[src/rtl/uart_pkg.sv]
`default_nettype none
// +--------------------------------------------------------------------+
// | uart_pkg : shared state encoding, config struct, error bit indexes  |
// | rev 1.0                                                             |
// +--------------------------------------------------------------------+
package uart_pkg;

    typedef enum logic [0:0] {
        ST_IDLE   = 1'b0,
        ST_ACTIVE = 1'b1
    } state_t;

    typedef struct packed {
        logic       d_num;
        logic       s_num;
        logic [1:0] par;
    } cfg_t;

    localparam int c_err_start  = 0;
    localparam int c_err_parity = 1;
    localparam int c_err_stop   = 2;

    // 8 data bits, 1 stop bit, no parity
    localparam cfg_t c_cfg_reset = '{d_num: 1'b1, s_num: 1'b0, par: 2'b00};

endpackage
`default_nettype wire

[src/rtl/uart_rx_ctrl_if.sv]
`default_nettype none
// +--------------------------------------------------------------------+
// | uart_rx_ctrl_if : frame read-out port (valid/ready + FIFO level)    |
// | rev 1.0                                                             |
// +--------------------------------------------------------------------+
interface uart_rx_ctrl_if #(
    parameter int DBITS = 8,
    parameter int DEPTH = 4
) ();
    localparam int LVL_W = $clog2(DEPTH) + 1;

    logic             o_rd_valid;
    logic             i_rd_ready;
    logic [DBITS-1:0] o_rd_data;
    logic [2:0]       o_rd_err;
    logic [LVL_W-1:0] o_level;

    modport master (
        output o_rd_valid, o_rd_data, o_rd_err, o_level,
        input  i_rd_ready
    );

    modport slave (
        input  o_rd_valid, o_rd_data, o_rd_err, o_level,
        output i_rd_ready
    );
endinterface
`default_nettype wire

[src/rtl/sync_fifo.sv]
`default_nettype none
// +--------------------------------------------------------------------+
// | sync_fifo : single-clock FIFO, simultaneous push/pop when full      |
// | rev 1.0                                                             |
// +--------------------------------------------------------------------+
module sync_fifo #(
    parameter int WIDTH = 8,
    parameter int DEPTH = 4
) (
    input  wire logic                       i_clk,
    input  wire logic                       i_rst,
    input  wire logic                       i_push,
    input  wire logic [WIDTH-1:0]           i_din,
    input  wire logic                       i_pop,
    output logic      [WIDTH-1:0]           o_dout,
    output logic                            o_full,
    output logic                            o_empty,
    output logic      [$clog2(DEPTH):0]     o_level
);
    localparam int PTR_W = $clog2(DEPTH);
    localparam logic [PTR_W:0] c_depth = (PTR_W + 1)'(DEPTH);

    logic [WIDTH-1:0] r_mem [DEPTH];
    logic [PTR_W-1:0] r_wr_ptr;
    logic [PTR_W-1:0] r_rd_ptr;
    logic [PTR_W:0]   r_level;
    logic             w_pop;
    logic             w_push;

    assign o_empty = (r_level == '0);
    assign o_full  = (r_level == c_depth);
    assign o_level = r_level;
    assign o_dout  = r_mem[r_rd_ptr];

    // A pop frees the slot the same cycle, so a push into a full FIFO is legal then
    assign w_pop  = i_pop & ~o_empty;
    assign w_push = i_push & (~o_full | w_pop);

    always_ff @(posedge i_clk) begin
        if (w_push) begin
            r_mem[r_wr_ptr] <= i_din;
        end
    end

    always_ff @(posedge i_clk) begin
        if (i_rst) begin
            r_wr_ptr <= '0;
            r_rd_ptr <= '0;
            r_level  <= '0;
        end else begin
            if (w_push) r_wr_ptr <= r_wr_ptr + 1'b1;
            if (w_pop)  r_rd_ptr <= r_rd_ptr + 1'b1;
            case ({w_push, w_pop})
                2'b10:   r_level <= r_level + 1'b1;
                2'b01:   r_level <= r_level - 1'b1;
                default: r_level <= r_level;
            endcase
        end
    end
endmodule
`default_nettype wire

[src/rtl/uart_rx_ctrl.sv]
`default_nettype none
// +--------------------------------------------------------------------+
// | uart_rx_ctrl : UART receiver control - config, frame FIFO, errors   |
// | rev 1.0                                                             |
// +--------------------------------------------------------------------+
module uart_rx_ctrl
    import uart_pkg::*;
#(
    parameter int DBITS  = 8,
    parameter int DEPTH  = 4,
    parameter int CNT_W  = 8,
    parameter int THRESH = 2
) (
    input  wire logic             i_clk,
    input  wire logic             i_rst,
    input  wire logic             i_rx,
    input  wire logic             i_rx_done,
    input  wire logic [DBITS-1:0] i_rx_data,
    input  wire logic [2:0]       i_err,
    output logic                  o_d_num,
    output logic                  o_s_num,
    output logic      [1:0]       o_par,
    input  wire logic             i_cfg_wr,
    input  wire logic             i_cfg_d_num,
    input  wire logic             i_cfg_s_num,
    input  wire logic [1:0]       i_cfg_par,
    output logic                  o_cfg_ack,
    output logic                  o_busy,
    uart_rx_ctrl_if.master        rd,
    output logic                  o_overrun,
    output logic      [CNT_W-1:0] o_err_cnt,
    input  wire logic             i_clr,
    output logic                  o_irq
);
    localparam int LVL_W = $clog2(DEPTH) + 1;
    localparam logic [LVL_W-1:0] c_thresh = LVL_W'(THRESH);

    state_t           r_state;
    state_t           w_state_next;
    cfg_t             r_cfg;
    cfg_t             r_pend_cfg;
    logic             r_pend;
    logic             r_ack;
    logic             r_overrun;
    logic [CNT_W-1:0] r_err_cnt;
    logic             w_apply;
    logic             w_pop;
    logic             w_full;
    logic             w_empty;
    logic             w_drop;
    logic [LVL_W-1:0] w_level;
    logic [DBITS+2:0] w_dout;

    always_ff @(posedge i_clk) begin
        if (i_rst) r_state <= ST_IDLE;
        else       r_state <= w_state_next;
    end

    always_comb begin
        w_state_next = r_state;
        o_busy       = 1'b0;
        w_apply      = 1'b0;
        case (r_state)
            ST_IDLE: begin
                // Config only changes while the line is idle-high, never mid-frame
                w_apply = i_rx & r_pend;
                if (!i_rx) w_state_next = ST_ACTIVE;
            end
            ST_ACTIVE: begin
                o_busy = 1'b1;
                if (i_rx_done) w_state_next = ST_IDLE;
            end
            default: w_state_next = ST_IDLE;
        endcase
    end

    always_ff @(posedge i_clk) begin
        if (i_rst) begin
            r_cfg      <= c_cfg_reset;
            r_pend_cfg <= c_cfg_reset;
            r_pend     <= 1'b0;
            r_ack      <= 1'b0;
        end else begin
            r_ack <= w_apply;
            if (w_apply) r_cfg <= r_pend_cfg;
            // A write in the apply cycle stays pending and is applied next
            if (i_cfg_wr) begin
                r_pend_cfg <= '{d_num: i_cfg_d_num, s_num: i_cfg_s_num, par: i_cfg_par};
                r_pend     <= 1'b1;
            end else if (w_apply) begin
                r_pend <= 1'b0;
            end
        end
    end

    assign w_pop  = rd.o_rd_valid & rd.i_rd_ready;
    assign w_drop = i_rx_done & w_full & ~w_pop;

    sync_fifo #(
        .WIDTH (DBITS + 3),
        .DEPTH (DEPTH)
    ) u_fifo (
        .i_clk   (i_clk),
        .i_rst   (i_rst),
        .i_push  (i_rx_done),
        .i_din   ({i_err, i_rx_data}),
        .i_pop   (w_pop),
        .o_dout  (w_dout),
        .o_full  (w_full),
        .o_empty (w_empty),
        .o_level (w_level)
    );

    always_ff @(posedge i_clk) begin
        if (i_rst || i_clr) begin
            r_overrun <= 1'b0;
            r_err_cnt <= '0;
        end else begin
            if (w_drop) r_overrun <= 1'b1;
            if (i_rx_done && (i_err != 3'b000) && (r_err_cnt != '1)) begin
                r_err_cnt <= r_err_cnt + 1'b1;
            end
        end
    end

    assign rd.o_rd_valid = ~w_empty;
    assign rd.o_rd_data  = w_dout[DBITS-1:0];
    assign rd.o_rd_err   = w_dout[DBITS+2:DBITS];
    assign rd.o_level    = w_level;

    assign o_d_num   = r_cfg.d_num;
    assign o_s_num   = r_cfg.s_num;
    assign o_par     = r_cfg.par;
    assign o_cfg_ack = r_ack;
    assign o_overrun = r_overrun;
    assign o_err_cnt = r_err_cnt;
    assign o_irq     = (w_level >= c_thresh) | r_overrun;
endmodule
`default_nettype wire

[src/flat_wrapper.sv]
// flat-port wrapper written by rule: the top's interface ports become plain ports
module uart_rx_ctrl_flat import uart_pkg::*;
#(
    parameter int DBITS  = 8,
    parameter int DEPTH  = 4,
    parameter int CNT_W  = 8,
    parameter int THRESH = 2
)
  (i_clk, i_rst, i_rx, i_rx_done, i_rx_data, i_err, o_d_num, o_s_num, o_par, i_cfg_wr, i_cfg_d_num, i_cfg_s_num, i_cfg_par, o_cfg_ack, o_busy, o_overrun, o_err_cnt, i_clr, o_irq, rd_o_rd_valid, rd_o_rd_data, rd_o_rd_err, rd_o_level, rd_i_rd_ready);
  uart_rx_ctrl_if #(.DBITS(DBITS), .DEPTH(DEPTH)) rd_i ();
  input  wire logic i_clk;
  input  wire logic i_rst;
  input  wire logic i_rx;
  input  wire logic i_rx_done;
  input  wire logic [DBITS-1:0] i_rx_data;
  input  wire logic [2:0] i_err;
  output logic o_d_num;
  output logic o_s_num;
  output logic      [1:0] o_par;
  input  wire logic i_cfg_wr;
  input  wire logic i_cfg_d_num;
  input  wire logic i_cfg_s_num;
  input  wire logic [1:0] i_cfg_par;
  output logic o_cfg_ack;
  output logic o_busy;
  output logic o_overrun;
  output logic      [CNT_W-1:0] o_err_cnt;
  input  wire logic i_clr;
  output logic o_irq;
  output wire logic [$bits(rd_i.o_rd_valid)-1:0] rd_o_rd_valid;
  output wire logic [$bits(rd_i.o_rd_data)-1:0] rd_o_rd_data;
  output wire logic [$bits(rd_i.o_rd_err)-1:0] rd_o_rd_err;
  output wire logic [$bits(rd_i.o_level)-1:0] rd_o_level;
  input wire logic [$bits(rd_i.i_rd_ready)-1:0] rd_i_rd_ready;
  assign rd_o_rd_valid = rd_i.o_rd_valid;
  assign rd_o_rd_data = rd_i.o_rd_data;
  assign rd_o_rd_err = rd_i.o_rd_err;
  assign rd_o_level = rd_i.o_level;
  assign rd_i.i_rd_ready = rd_i_rd_ready;
  uart_rx_ctrl #(.DBITS(DBITS), .DEPTH(DEPTH), .CNT_W(CNT_W), .THRESH(THRESH)) u_core (.i_clk(i_clk), .i_rst(i_rst), .i_rx(i_rx), .i_rx_done(i_rx_done), .i_rx_data(i_rx_data), .i_err(i_err), .o_d_num(o_d_num), .o_s_num(o_s_num), .o_par(o_par), .i_cfg_wr(i_cfg_wr), .i_cfg_d_num(i_cfg_d_num), .i_cfg_s_num(i_cfg_s_num), .i_cfg_par(i_cfg_par), .o_cfg_ack(o_cfg_ack), .o_busy(o_busy), .rd(rd_i), .o_overrun(o_overrun), .o_err_cnt(o_err_cnt), .i_clr(i_clr), .o_irq(o_irq));
endmodule
[config.mk]
export PLATFORM = asap7
export DESIGN_NAME = uart_rx_ctrl_flat
export DESIGN_NICKNAME = d
export VERILOG_FILES = /design/src/rtl/uart_pkg.sv /design/src/rtl/uart_rx_ctrl_if.sv /design/src/rtl/sync_fifo.sv /design/src/rtl/uart_rx_ctrl.sv /design/src/flat_wrapper.sv
export SDC_FILE = /design/constraint.sdc
export NUM_CORES = 1
export LEC_CHECK = 0
export BUFFER_PORTS_ARGS = -buffer_cell BUFx2_ASAP7_75t_R
export CORE_MARGIN = 2
export CORE_UTILIZATION = 48
export CORNER = TC
export CTS_BUF_LIST = BUFx8_ASAP7_75t_R
export CTS_CLUSTER_DIAMETER = 25
export DETAILED_ROUTE_END_ITERATION = 12
export HOLD_SLACK_MARGIN = 8.0
export PLACE_DENSITY = 0.71
export SETUP_SLACK_MARGIN = 50.0
export SYNTH_ARGS = -nofsm -noshare
export SYNTH_HDL_FRONTEND = slang
export SYNTH_SLANG_ARGS = --single-unit
[constraint.sdc]
# times in ps, capacitances in fF
create_clock -name i_clk -period 220 [get_ports i_clk]
set_clock_uncertainty 10 [all_clocks]
set_input_delay 22 -clock i_clk [delete_from_list [all_inputs] [get_ports i_clk]]
set_output_delay 22 -clock i_clk [all_outputs]
set_load 2 [all_outputs]
Word level (Yosys, flattened, before mapping)
Memories as Yosys holds them, arrays and structs flattened. A register that Yosys moved wholly into a read port is not among the register bits.
Index checks and enable logic that the tools add are counted.
{ "op_classes": {"mux": 12, "reduce_logical": 7, "n_bitwise": 12, "n_div": 0, "n_eq_ne": 4, "n_shift": 0, "multipliers": 0, "addsub": 5, "magnitude_cmp": 1} }
{ "ops": {"columns": ["operator", "n"], "rows": [
  ["8-bit by 1-bit adder with 8-bit output (second input constant)", 1],
  ["1-bit two-way mux", 8],
  ["8-bit != test (second input constant)", 1],
  ["1-bit bitwise AND", 6],
  ["3-bit one-hot mux with 2 select lines", 1],
  ["2-bit by 1-bit adder with 2-bit output (second input constant)", 2],
  ["2-bit two-way mux", 2],
  ["1-bit inverter", 4],
  ["2-bit nonzero test", 2],
  ["3-bit by 1-bit adder with 3-bit output (second input constant)", 1],
  ["3-bit equality test (second input constant)", 1],
  ["3-bit by 2-bit greater-or-equal comparator with 1-bit output (second input constant)", 1],
  ["3-bit zero test", 1],
  ["3-bit nonzero test", 1],
  ["3-bit by 1-bit subtractor with 3-bit output (second input constant)", 1],
  ["2-bit by 1-bit equality test with 1-bit output (second input constant)", 1],
  ["2-bit equality test (second input constant)", 1],
  ["1-bit logical AND", 2],
  ["1-bit bitwise OR", 2],
  ["1-bit one-hot mux with 2 select lines", 1],
  ["1-bit logical OR", 1]
]} }
{ "totals": {"elab_cells": 56, "out_inout_bits": 31, "latch_bits": 0, "memories": 1, "ff_bits": 27, "romBits": 0, "ram_bits": 44} }
{ "memory_table": {"columns": ["memory", "words", "word_bits", "read_ports", "rd_clocked_by_memory_dff", "wr", "line_no", "text"], "rows": [
  ["u_core.u_fifo.r_mem", 4, 11, 1, 1, 1, "sync_fifo.sv:23", "logic [WIDTH-1:0] r_mem [DEPTH];"]
]} }

Logic depth before layout (Yosys ltp)
Gate-level depths: netlist of the first run.
{ "logic_depth": {"word_depth": 8, "mapped_depth": 7, "depth_no_buf": 4} }

By module
From an unflattened synthesis of the first run, not the netlist that was laid out.
{ "unflattened": {"hier_cells": 402, "area_unflattened_um2": 50.301} }
{ "modules_own_cells": {"columns": ["mod", "area_each_um2", "instances", "cells_per_inst"], "rows": [
  ["sync_fifo", 37.237, 1, 300],
  ["uart_rx_ctrl", 13.064, 1, 102]
]} }

Worst setup path before layout of the first run
OpenSTA, ideal clock, no wires.
{ "synth_timing": {"kind": "flip-flop to flip-flop", "start": "reg u_core.r_err_cnt[2] (netlist: u_core.o_err_cnt[2])", "end": "reg u_core.r_err_cnt[6] (netlist: u_core.o_err_cnt[6])", "period_less_slack_ps": 242.4, "t_required_ps": 191.8, "setup_ps": 18.2, "arrival_ps": 214.2, "path_buffers": 0, "slack_ps": -22.4, "stages_incl_launch_ff": 5, "cell_sequence": "DFFHQNx1 > OR4x1 > OR5x1 > XNOR2x2 > AND2x2"} }
{ "synth_between": {"elab_chain_len": 2, "word_cells_on_any_way": 3} }
{ "synth_rtl": {"columns": ["element", "line_no", "text"], "rows": [
  ["from (decl)", "uart_rx_ctrl.sv:45", "logic [CNT_W-1:0] r_err_cnt;"],
  ["from (signal assigned)", "uart_rx_ctrl.sv:121", "r_err_cnt <= r_err_cnt + 1'b1;"],
  ["branches (longest 2 deep; another with 8-bit by 1-bit adder with 8-bit output)", null, null]
]} }
Parallel ways; which one is timed is not known.
A chain may end at the register's enable or synchronous reset.

==> summary.txt, run 1 <==
Outcome
  – Outcome: finished, violations left
  – Failing checks: negative setup slack

Placed design
  – DPL Wire Length: ~750 um
  – GPL Wtd Cong: around 0.54
  – Port Buffers: between 50 and 60
  – Pre-CTS setup slack: -21.2 ps
  – Cell Area, Placed: 58.6 um2

Setup path
  – WP buf/inv: 2
  – Slowest-stage cell, CP: DFFHQNx2
  – CP peak stage delay: 66 ps
  – Critical path endpoint category: output pin
  – Crit path cell chain: BUFx12f > NAND2x1 > OA211x2 > AO21x1 > BUFx2
  – Critical Path End: rd_o_rd_data[1]
  – R2R depth: 6
  – Req. time, crit path: ~190 ps
  – Worst Path Arrival: 250 ps
  – Critical path startpoint category: flop
  – CP Class: flop to output pin
  – R2R Path End: u_core.u_fifo.r_mem[1][10]
  – Levels on crit path: 5
  – Delay-heaviest family, CP: flip-flops
  – Reg2reg start: u_core.u_fifo.o_level[1]
  – Critical path peak fanout: 30
  – R2R Setup Slk: -31 ps

STA
  – Final Critical Period: 282 ps
  – Max frequency: about 3500 MHz
  – Slew margin rel.: a little over 70%
  – Period utilization: 128%
  – RSZ-0062 raised after global routing: true
  – Fin. max-slew vios: 0
  – Setup TNS: -1887 ps
  – Final setup margin: -62.2 ps
  – Worst-margin pin slew: 91.9 ps
  – Final Hold Fails: 0
  – Final setup vio count: 73

Routing
  – DR vias: between 4000 and 5000
  – Antenna Nets Post-Route: 0
  – Residual DRC count: 0
  – Drt total wl: 1200 um
  – 1st-pass router iterations: 4
  – Via density: between 6 and 7
  – DR WL/cell: about 1.9 um
  – Iter 0 DRT Violations: between 100 and 150

Floorplan
  – Die Width: around 14 um
  – Core box area: a little over 100 um2
  – Die area: just over 200 um2
  – FP Rows: 37
  – Initial core utilization: 49.6%
  – I/O pins: 53
  – Die Span Y: 14.3 um

Worst hold path
  – Tightest Hold Check Type: input port to flop

Global routing
  – GRT overflow: 0
  – Overall Global Routing Usage: around 7.0%
  – First-pass GRT wire length: ~1900 um
  – Vias in the first global route: a little under 4000
  – Pin count of the biggest net entering global routing: 31

Synth
  – Compound-gate portion of the synthesized area: between 20% and 30%
  – Mapped cell area: approximately 50 um2
  – Simple-Gate Fraction of Synth Area: between 20 and 25%
  – Largest family of logic cells by synthesized area: compound AO/OA/AOI/OAI gates
  – Mapped Avg Cell Area: about 0.13 um2
  – Post-synthesis xor/xnor area fraction: under 10%
  – Yosys reg bits: 73
  – Yosys warning count: 1
  – Post-synthesis sequential area ratio: a little over two fifths
  – Adder-cell share of the synthesized area: 0%
  – Cell count after synthesis: between 400 and 500
  – Distinct cells, synth: 32
  – Syn nets: approximately 430

Clock tree
  – Clock Tree Root: BUFx8
  – CTS Buf Count: 9
  – Worst skew pair latency: between 50 and 60 ps
  – Htree depth: 3
  – TritonCTS Sinks: 73
  – Clock Tree Buf Depth: 2
  – Reg clk slew, reported paths: 17 ps
  – CTS tree: done

Final layout
  – Final instance area: ~70 um2
  – Fraction of layout cells with a size suffix above 1: 48.3%
  – Nets: between 500 and 600
  – Layout fillers: approximately 500
  – Area Overhead vs Synth: 39.3%
  – Antenna Cells: 0

Run
  – Max-cap violations: 0

Pwr
  – P_leak: about 77 nW
  – Max VDD drop: between 6 and 7 mV
  – PwrDens: about 16000 mW/mm2
## tightest hold or removal path: stages
cell	delay (ps)
BUFx2	15
BUFx2	21
AND3x1	16
AO21x1	17
## sequential cells by signal (all words and copies together), names as in the netlist, named ones only
| name | count |
|---|---|
| u_core.u_fifo.r_mem | 44 |
| u_core.o_err_cnt | 8 |
| u_core.r_pend_cfg | 4 |
| u_core.u_fifo.o_level | 3 |
| u_core.o_par | 2 |
| u_core.u_fifo.r_rd_ptr | 2 |
| u_core.u_fifo.r_wr_ptr | 2 |
| u_core.o_cfg_ack | 1 |
| u_core.o_d_num | 1 |
| u_core.o_overrun | 1 |
| u_core.o_s_num | 1 |
| u_core.r_pend | 1 |
| u_core.r_state | 1 |
## worst min path at each step
| stage | start | to | slack, ps | cells past startpoint |
|---|---|---|---|---|
| after detailed placement | i_rx_data[6] | u_core.u_fifo.r_mem[2][6] | 42 | 2 |
| after global routing | i_rx_data[2] | u_core.u_fifo.r_mem[0][2] | 12 | 4 |
| after global placement | i_rst | u_core.u_fifo.r_wr_ptr[1] | 42 | 2 |
| after CTS | i_rx_data[1] | u_core.u_fifo.r_mem[0][1] | 13 | 4 |
| after floorplan | i_rx_data[0] | u_core.u_fifo.r_mem[2][0] | 20 | 1 |
| final | i_rx_data[4] | u_core.u_fifo.r_mem[0][4] | 13 | 4 |
## metal layers
metal  wire length (um)  part of all wire (%)  up-vias  track usage [%]
M2                  457                    38     2236             15.3
M4                  118                   9.8       38             2.44
M5                   35                   2.9        0             2.50
M1                    -                     -     1662                -
M3                  590                    49      234             13.9
M6                    0                     0        0                0
M7                    0                     0        -                0
## cell usage after synthesis
| master | number | area share, % |
|---|---|---|
| INVx4 | 1 | 0.17 |
| OAI21x1 | 3 | 0.69 |
| NAND3x1 | 1 | 0.32 |
| NOR3x1 | 3 | 0.95 |
| DFFHQNx1 | 73 | 42 |
| AO21x1 | 61 | 11 |
| NAND2x2 | 1 | 0.29 |
| INVx1 | 58 | 5.0 |
| BUFx2 | 18 | 2.6 |
| AOI21x1 | 15 | 3.5 |
| BUFx3 | 4 | 0.69 |
| AND4x1 | 12 | 2.4 |
| OA211x2 | 22 | 5.1 |
| AND3x1 | 20 | 3.5 |
| NAND2x1 | 23 | 4.0 |
| XNOR2x2 | 4 | 1.3 |
| AND3x2 | 1 | 0.20 |
| INVx3 | 1 | 0.14 |
| OA31x2 | 1 | 0.43 |
| OA21x2 | 16 | 3.2 |
| AND5x1 | 1 | 0.23 |
| NOR2x1 | 18 | 3.1 |
| OR5x1 | 2 | 0.46 |
| BUFx6f | 6 | 1.7 |
| OR2x2 | 5 | 0.87 |
| OR4x1 | 16 | 3.2 |
| AND2x4 | 1 | 0.29 |
| BUFx4f | 1 | 0.23 |
| AND2x2 | 6 | 1.0 |
| OR3x1 | 8 | 1.4 |
| AO32x1 | 1 | 0.23 |
| INVx2 | 1 | 0.12 |
## layout make-up
type | instances | area (um2) | share of cell area, %
clock buffer | 10 | 1.75 | 2.48
clock inverter | 6 | 0.394 | 0.559
inverter | 61 | 3.02 | 4.29
multi-input combinational | 244 | 25.6 | 36.4
sequential | 73 | 21.3 | 30.2
tap | 74 | 2.16 | 3.06
timing repair buffer | 161 | 16.2 | 23.0
## timing repair
item	4_1_cts	5_1_grt
cloned	6	1
hold buffers	37	0
setup buffers	16	13
pin swaps	30	19
resized for setup	92	18
setup endpoints to repair	96	97
hold endpoints to repair	48	0
## layout by cell type, fill, tap and decap left out, types with 16 or more instances in the layout
cell type / n
DFFHQNx1: 72
AO21x1: 61
BUFx3: 59
BUFx2: 59
INVx1: 49
BUFx6f: 38
OA211x2: 22
AND3x1: 19
NAND2x1: 16
OA21x2: 16
## where the power goes
group	total, mW	switching (mW)	internal, mW
Combinational	0.283	0.123	0.160
Clock	0.309	0.147	0.162
Sequential	0.565	0.0479	0.517
## per-stage QoR
stage	total power, mW	hold WS [ps]	util (%)	instances
floorplan	0.775	20.2	-	404
global placement	0.823	41.6	57.5	540
detailed placement	0.827	42.3	57.5	540
CTS	1.15	13.3	67.2	615
global route	1.19	12.5	69.1	629
finish	1.16	13.1	69.1	629
## cell families after synthesis
logic type | after synthesis
and+or+nand+nor | 118
xor gates and xnor gates | 4
buffers and inverters | 90
DFF | 73
AOI/OAI and AO/OA | 119
Note: power is estimated with default switching activity, not from simulation.
==> inputs of run 2 (changes only) <==
--- a/config.mk
+++ b/config.mk
@@ -13,7 +13,7 @@
 export CTS_CLUSTER_DIAMETER = 25
 export DETAILED_ROUTE_END_ITERATION = 12
 export HOLD_SLACK_MARGIN = 8.0
-export PLACE_DENSITY = 0.71
+export PLACE_DENSITY_LB_ADDON = 0.12
 export SETUP_SLACK_MARGIN = 50.0
 export SYNTH_ARGS = -nofsm -noshare
 export SYNTH_HDL_FRONTEND = slang
==> run 2 against run 1 <==
  * The run still ends with negative setup slack unresolved
  * Worst setup slack worse by 2.6 ps
  * Die area unchanged
  * Critical path depth up 1
  * Combinational power barely moved
  * Critical path type unchanged
  * Critical endpoint unchanged
  * Largest power group unchanged
  * Highest routed layer is now M7
==> summary.txt, run 2 (synthesis gave the netlist of run 1 again) <==
Floorplan
  – I/O pins: 53 (unchanged)
  – Die Width: 14.3 um (unchanged)
  – Die Span Y: 14.3 um (unchanged)
  – Die area: 203 um2 (unchanged)
  – Core box area: 102 um2 (unchanged)
  – FP Rows: 37 (unchanged)
  – Initial core utilization: 49.6% (unchanged)

STA
  – Final setup vio count: 71 (-2.7%)
  – Final Hold Fails: 0 (unchanged)
  – Final setup margin: -64.9 ps (-2.61 ps)
  – RSZ-0062 raised after global routing: true
  – Worst-margin pin slew: 95.0 ps (+3.02 ps)
  – Slew margin rel.: 70.3% (-0.94 points)
  – Period utilization: 129% (+1.2 points)
  – Max frequency: 3510 MHz (-0.92%)
  – Fin. max-slew vios: 0 (unchanged)
  – Final Critical Period: 285 ps (+2.61 ps)

Routing
  – Iter 0 DRT Violations: 134 (+30%)
  – Routed length on M4: 116 um (-1.7%)
  – 1st-pass router iterations: 3 (-1)
  – M2 wire length: 471 um (+3.1%)
  – WL M3: 560 um (-5.1%)
  – Via density: 6.58 (-0.78%)
  – Drt total wl: 1190 um (-1.4%)
  – DR vias: 4111 (-1.4%)
  – Antenna Nets Post-Route: 0 (unchanged)
  – DR WL/cell: 1.90 um (-0.78%)
  – Residual DRC count: 0 (unchanged)

Final layout
  – Antenna Cells: 0 (unchanged)
  – Most common cell after layout, fill and taps aside: DFFHQNx1
  – Area Overhead vs Synth: 39.6%
  – Most frequent cells in the layout: DFFHQNx1, AO21x1, BUFx2
  – Final instance area: 70.6 um2 (+0.21%)
  – Max reg flops: 44 (unchanged)
  – Nets: 568 (-0.70%)
  – Fraction of layout cells with a size suffix above 1: 47.9% (-0.38 points)
  – Top reg by flops: u_core.u_fifo.r_mem
  – Layout fillers: 545 (+6.2%)
  – Final core occ: 69.2% (+0.14 points)

Placed design
  – Cell Area, Placed: 58.7 um2 (+0.15%)
  – DPL Wire Length: 751 um (-0.31%)
  – Port Buffers: 52 (unchanged)
  – GPL Wtd Cong: 0.552 (+1.4%)

Setup path
  – Reg2reg start: u_core.u_fifo.o_level[1]
  – Slowest-stage cell, CP: DFFHQNx2
  – Critical path peak fanout: 17 (-43%)
  – Critical path endpoint category: output pin
  – Req. time, crit path: 188 ps (about the same)
  – Crit path cell chain: BUFx12f > BUFx12f > NOR2x2 > AO21x1 > AO21x1 > BUFx3
  – Critical path startpoint category: flop
  – Worst Path Arrival: 253 ps (+3 ps)
  – R2R depth: 6 (unchanged)
  – R2R Setup Slk: -22 ps (+8 ps)
  – CP peak stage delay: 70 ps (+4 ps)
  – CP Class: flop to output pin
  – R2R Path End: u_core.u_fifo.r_mem[2][1]

Global routing
  – Vias in the first global route: 3916 (+1.2%)
  – First-pass GRT wire length: 1910 um (+0.53%)
  – GRT overflow: 0 (unchanged)
  – Overall Global Routing Usage: 7.02% (about the same)
  – Pin count of the biggest net entering global routing: 18 (-42%)

Clock tree
  – Reg clk slew, reported paths: 16 ps (about the same)
  – CTS Buf Count: 9 (unchanged)
  – CTS tree: done
  – Worst skew pair latency: 54 ps (about the same)
  – Htree depth: 3 (unchanged)
  – Clock Tree Buf Depth: 2 (unchanged)
  – Clock Tree Root: BUFx8
  – TritonCTS Sinks: 73 (unchanged)

Worst hold path
  – Hold Crit Endpoint: u_core.u_fifo.r_mem[0][3]
  – Hold Path Depth: 4 (unchanged)
  – HP Start: i_rx_data[3]
  – Tightest Hold Check Type: input port to flop

Pwr
  – PwrDens: 16400 mW/mm2 (-0.16%)
  – Max VDD drop: 7.64 mV (+9.6%)
  – P_leak: 77.5 nW (+0.99%)

Run
  – Max-cap violations: 0 (unchanged)

Outcome
  – Failing checks: negative setup slack
  – Outcome: finished, violations left
run 2: cell count changes in the layout (fill, tap and decap cells not counted), moves of 2 or more:
| cell | delta |
|---|---|
| INVx3 | +3 |
| BUFx3 | -4 |
| BUFx2 | -2 |
| BUFx12f | +2 |
| INVx2 | -4 |
| NAND2x2 | +2 |
| NAND2x1 | -2 |
run 2: what timing repair did:
item                                    in CTS  in global routing
cloned                                       8                  1
resized for setup                           91                 22
setup buffers                               19                  6
hold buffers                                35                  1
pin swaps                                   29                 12
endpoints found under the setup margin      96                 97
hold endpoints to repair                    48                  1
run 2: layout make-up:
cell class	count	area, um2	area share [%]
clock inverter	7	0.554	0.785
clock buffer	9	1.57	2.23
tap	74	2.16	3.06
inverter	61	3.03	4.30
timing repair buffer	156	16.1	22.8
multi-input combinational	245	25.9	36.7
sequential	73	21.3	30.2
run 2: per-stage QoR:
stage | setup WS [ps] | std cells | total power, mW | TNS, ps | hold slack, ps
3_5_place_dp | -22.2 | 539 | 0.827 | -731 | 41.6
3_3_place_gp | -21.0 | 539 | 0.825 | -659 | 41.4
5_1_grt | -70.9 | 625 | 1.19 | -1895 | 11.2
2_1_floorplan | -19.1 | 404 | 0.775 | -487 | 20.2
6_report | -64.9 | 625 | 1.16 | -1484 | 12.9
4_1_cts | -63.0 | 617 | 1.15 | -1415 | 8.61
run 2: routing by layer:
metal / part of all wire, % / track usage (%) / up-vias
M1: - / - / 1655
M6: 0 / 0 / 2
M7: 0.25 / 0.194 / -
M5: 2.7 / 1.92 / 2
M4: 9.8 / 3.35 / 36
M3: 47 / 13.7 / 216
M2: 40 / 15.1 / 2200
run 2: how the worst max path moves through the flow:
stage / start / endpoint / depth (start not counted)
floorplan: u_core.o_err_cnt[2] / u_core.o_err_cnt[6] / 4
global placement: u_core.u_fifo.o_level[0] / u_core.u_fifo.r_mem[2][3] / 5
detailed placement: u_core.u_fifo.o_level[0] / u_core.u_fifo.r_mem[2][9] / 5
CTS: flop / rd_o_rd_err[0] / 5
global route: flop / rd_o_rd_data[7] / 6
finish: flop / rd_o_rd_data[1] / 6
run 2: power breakdown:
group	leakage (nW)	switching (mW)	internal, mW
sequential	16.6	0.0495	0.516
clock	2.76	0.156	0.153
combinational	58.2	0.122	0.160
run 2: critical path: cells and delay by family (launching register included):
family | cells | cell delay [ps]
compound gates | 2 | 43
buf+inv | 3 | 71
flops | 1 | 70
simple gates | 1 | 8
==> inputs of run 3 (changes only) <==
--- a/config.mk
+++ b/config.mk
@@ -6,14 +6,14 @@
 export NUM_CORES = 1
 export LEC_CHECK = 0
 export BUFFER_PORTS_ARGS = -buffer_cell BUFx2_ASAP7_75t_R
-export CORE_MARGIN = 2
+export CORE_MARGIN = 0.5
 export CORE_UTILIZATION = 48
 export CORNER = TC
-export CTS_BUF_LIST = BUFx8_ASAP7_75t_R
+export CTS_BUF_LIST = BUFx2_ASAP7_75t_R
 export CTS_CLUSTER_DIAMETER = 25
 export DETAILED_ROUTE_END_ITERATION = 12
 export HOLD_SLACK_MARGIN = 8.0
-export PLACE_DENSITY_LB_ADDON = 0.12
+export PLACE_DENSITY_LB_ADDON = 0.15
 export SETUP_SLACK_MARGIN = 50.0
 export SYNTH_ARGS = -nofsm -noshare
 export SYNTH_HDL_FRONTEND = slang
==> run 3 against run 2 <==
  * Register-to-register slack got worse by 22 ps
  * Hold slack better by 5.6 ps
  * The run still ends with negative setup slack unresolved
  * Via count rose by 2.7%
  * Sequential cell count did not move
  * Largest cell class unchanged
  * Die area decreased by 38%
  * Final area up 2.0%
==> summary.txt, run 3 (synthesis gave the netlist of run 1 again) <==
Final layout
  – Layout fillers: 545 (unchanged)
  – Max reg flops: 44 (unchanged)
  – Final core occ: 70.6% (+1.4 points)
  – Most common cell after layout, fill and taps aside: BUFx2
  – Nets: 601 (+5.8%)
  – Area Overhead vs Synth: 42.4%
  – Top reg by flops: u_core.u_fifo.r_mem
  – Fraction of layout cells with a size suffix above 1: 50.3% (+2.4 points)
  – Final instance area: 72.0 um2 (+2.0%)
  – Antenna Cells: 0 (unchanged)
  – Most frequent cells in the layout: BUFx2, DFFHQNx1, BUFx3

Worst hold path
  – Hold Crit Endpoint: u_core.o_err_cnt[3]
  – HP Start: i_clr
  – Tightest Hold Check Type: input port to flop
  – Hold Path Depth: 6 (+2)

Setup path
  – Critical path endpoint category: output pin
  – R2R Path End: u_core.u_fifo.r_wr_ptr[1]
  – Critical path peak fanout: 12 (-5)
  – CP Class: flop to output pin
  – Worst Path Arrival: 264 ps (+11 ps)
  – Critical path startpoint category: flop
  – R2R depth: 9 (+3)
  – R2R Setup Slk: -44 ps (-22 ps)
  – Req. time, crit path: 188 ps (about the same)
  – Reg2reg start: u_core.u_fifo.o_level[1]

Clock tree
  – Worst skew pair latency: 64 ps (+11 ps)
  – CTS Buf Count: 9 (unchanged)
  – CTS tree: done
  – Clock Tree Root: BUFx2
  – Htree depth: 3 (unchanged)
  – Reg clk slew, reported paths: 36 ps (+20 ps)
  – Clock Tree Buf Depth: 2 (unchanged)
  – TritonCTS Sinks: 73 (unchanged)

Placed design
  – Port Buffers: 52 (unchanged)
  – Pre-CTS setup slack: -19.1 ps (+3.10 ps)
  – DPL Wire Length: 711 um (-5.2%)
  – Cell Area, Placed: 59.2 um2 (+0.80%)
  – GPL Wtd Cong: 0.542 (-1.8%)

Global routing
  – Vias in the first global route: 3943 (+0.69%)
  – Pin count of the biggest net entering global routing: 24 (+6)
  – Overall Global Routing Usage: 11.6% (+4.6 points)
  – GRT overflow: 0 (unchanged)
  – First-pass GRT wire length: 1810 um (-5.1%)

Floorplan
  – I/O pins: 53 (unchanged)
  – Die Width: 11.3 um (-21%)
  – Initial core utilization: 49.6% (unchanged)
  – Die Span Y: 11.3 um (-21%)
  – Die area: 127 um2 (-38%)
  – Core box area: 102 um2 (unchanged)
  – FP Rows: 37 (unchanged)

Pwr
  – P_leak: 79.2 nW (+2.1%)
  – PwrDens: 14600 mW/mm2 (-11%)
  – Max VDD drop: 6.55 mV (-14%)

Outcome
  – Failing checks: negative setup slack
  – Outcome: finished, violations left

STA
  – Final Critical Period: 296 ps (+10.7 ps)
  – Final setup vio count: 72 (+1.4%)
  – Fin. max-slew vios: 0 (unchanged)
  – Final Hold Slack: 18.5 ps (+5.64 ps)
  – Setup TNS: -2430 ps (-946 ps)
  – Worst-margin pin slew: 123 ps (+28.4 ps)
  – Slew margin rel.: 61.5% (-8.9 points)
  – Final setup margin: -75.6 ps (-10.7 ps)
  – Max frequency: 3380 MHz (-3.6%)
  – RSZ-0062 raised after global routing: true
  – Period utilization: 134% (+4.9 points)
  – Final Hold Fails: 0 (unchanged)

Run
  – Max-cap violations: 0 (unchanged)

Routing
  – Antenna Nets Post-Route: 0 (unchanged)
  – 1st-pass router iterations: 4 (+1)
  – Iter 0 DRT Violations: 70 (-48%)
  – DR vias: 4224 (+2.7%)
  – Via density: 6.42 (-2.4%)
  – DR WL/cell: 1.76 um (-6.9%)
  – Residual DRC count: 0 (unchanged)
  – M2 wire length: 433 um (-8.1%)
  – Routed length on M4: 79 um (-32%)
  – Drt total wl: 1160 um (-2.0%)
  – WL M3: 619 um (+11%)
-- run 3: power breakdown --
group	switching [mW]	internal [mW]
clock	0.134	0.0597
sequential	0.0474	0.512
combinational	0.126	0.170
total	0.307	0.742
-- run 3: final cells by class --
type | instances | area [um2] | share of cell area, %
clock inverters | 4 | 0.262 | 0.365
inverters | 61 | 2.99 | 4.15
well taps | 74 | 2.16 | 3.00
flip-flops and latches | 73 | 21.3 | 29.6
repair buffers | 190 | 18.8 | 26.1
clock buffers | 12 | 0.875 | 1.22
multi-input cells | 244 | 25.6 | 35.6
-- run 3: worst max path at each step --
stage / from / to / slack, ps / cells past startpoint
6_report: flop / rd_o_rd_data[0] / -76 / 5
5_1_grt: flop / rd_o_rd_data[0] / -86 / 5
4_1_cts: flop / rd_o_rd_data[0] / -78 / 5
3_5_place_dp: u_core.o_err_cnt[3] / u_core.o_err_cnt[6] / -19 / 4
3_3_place_gp: u_core.o_err_cnt[3] / u_core.o_err_cnt[6] / -15 / 4
2_1_floorplan: u_core.o_err_cnt[2] / u_core.o_err_cnt[6] / -19 / 4
-- run 3: critical path: stages, from the launching register on --
cell and delay, ps:
DFFHQNx2 75, BUFx6f 32, NAND2x1 11, OA211x2 35
AO21x1 24, BUFx3 20
-- run 3: routing by layer --
metal	track usage [%]	share of wire, %
M7	0	0
M6	0	0
M5	3.71	2.5
M4	2.13	6.8
M3	24.7	53
M2	25.6	37
-- run 3: repair_timing --
action / CTS / global route
gates cloned: 8 / 0
setup buffers: 25 / 7
hold buffers: 55 / 2
setup endpoints to repair: 97 / 99
pin swaps: 28 / 17
gates resized for setup: 95 / 19
hold endpoints to repair: 59 / 1
-- run 3: per-stage QoR --
step / total power, mW / cells
6_report: 1.05 / 658
5_1_grt: 1.08 / 658
4_1_cts: 1.04 / 649
3_5_place_dp: 0.827 / 545
3_3_place_gp: 0.823 / 545
2_1_floorplan: 0.775 / 404
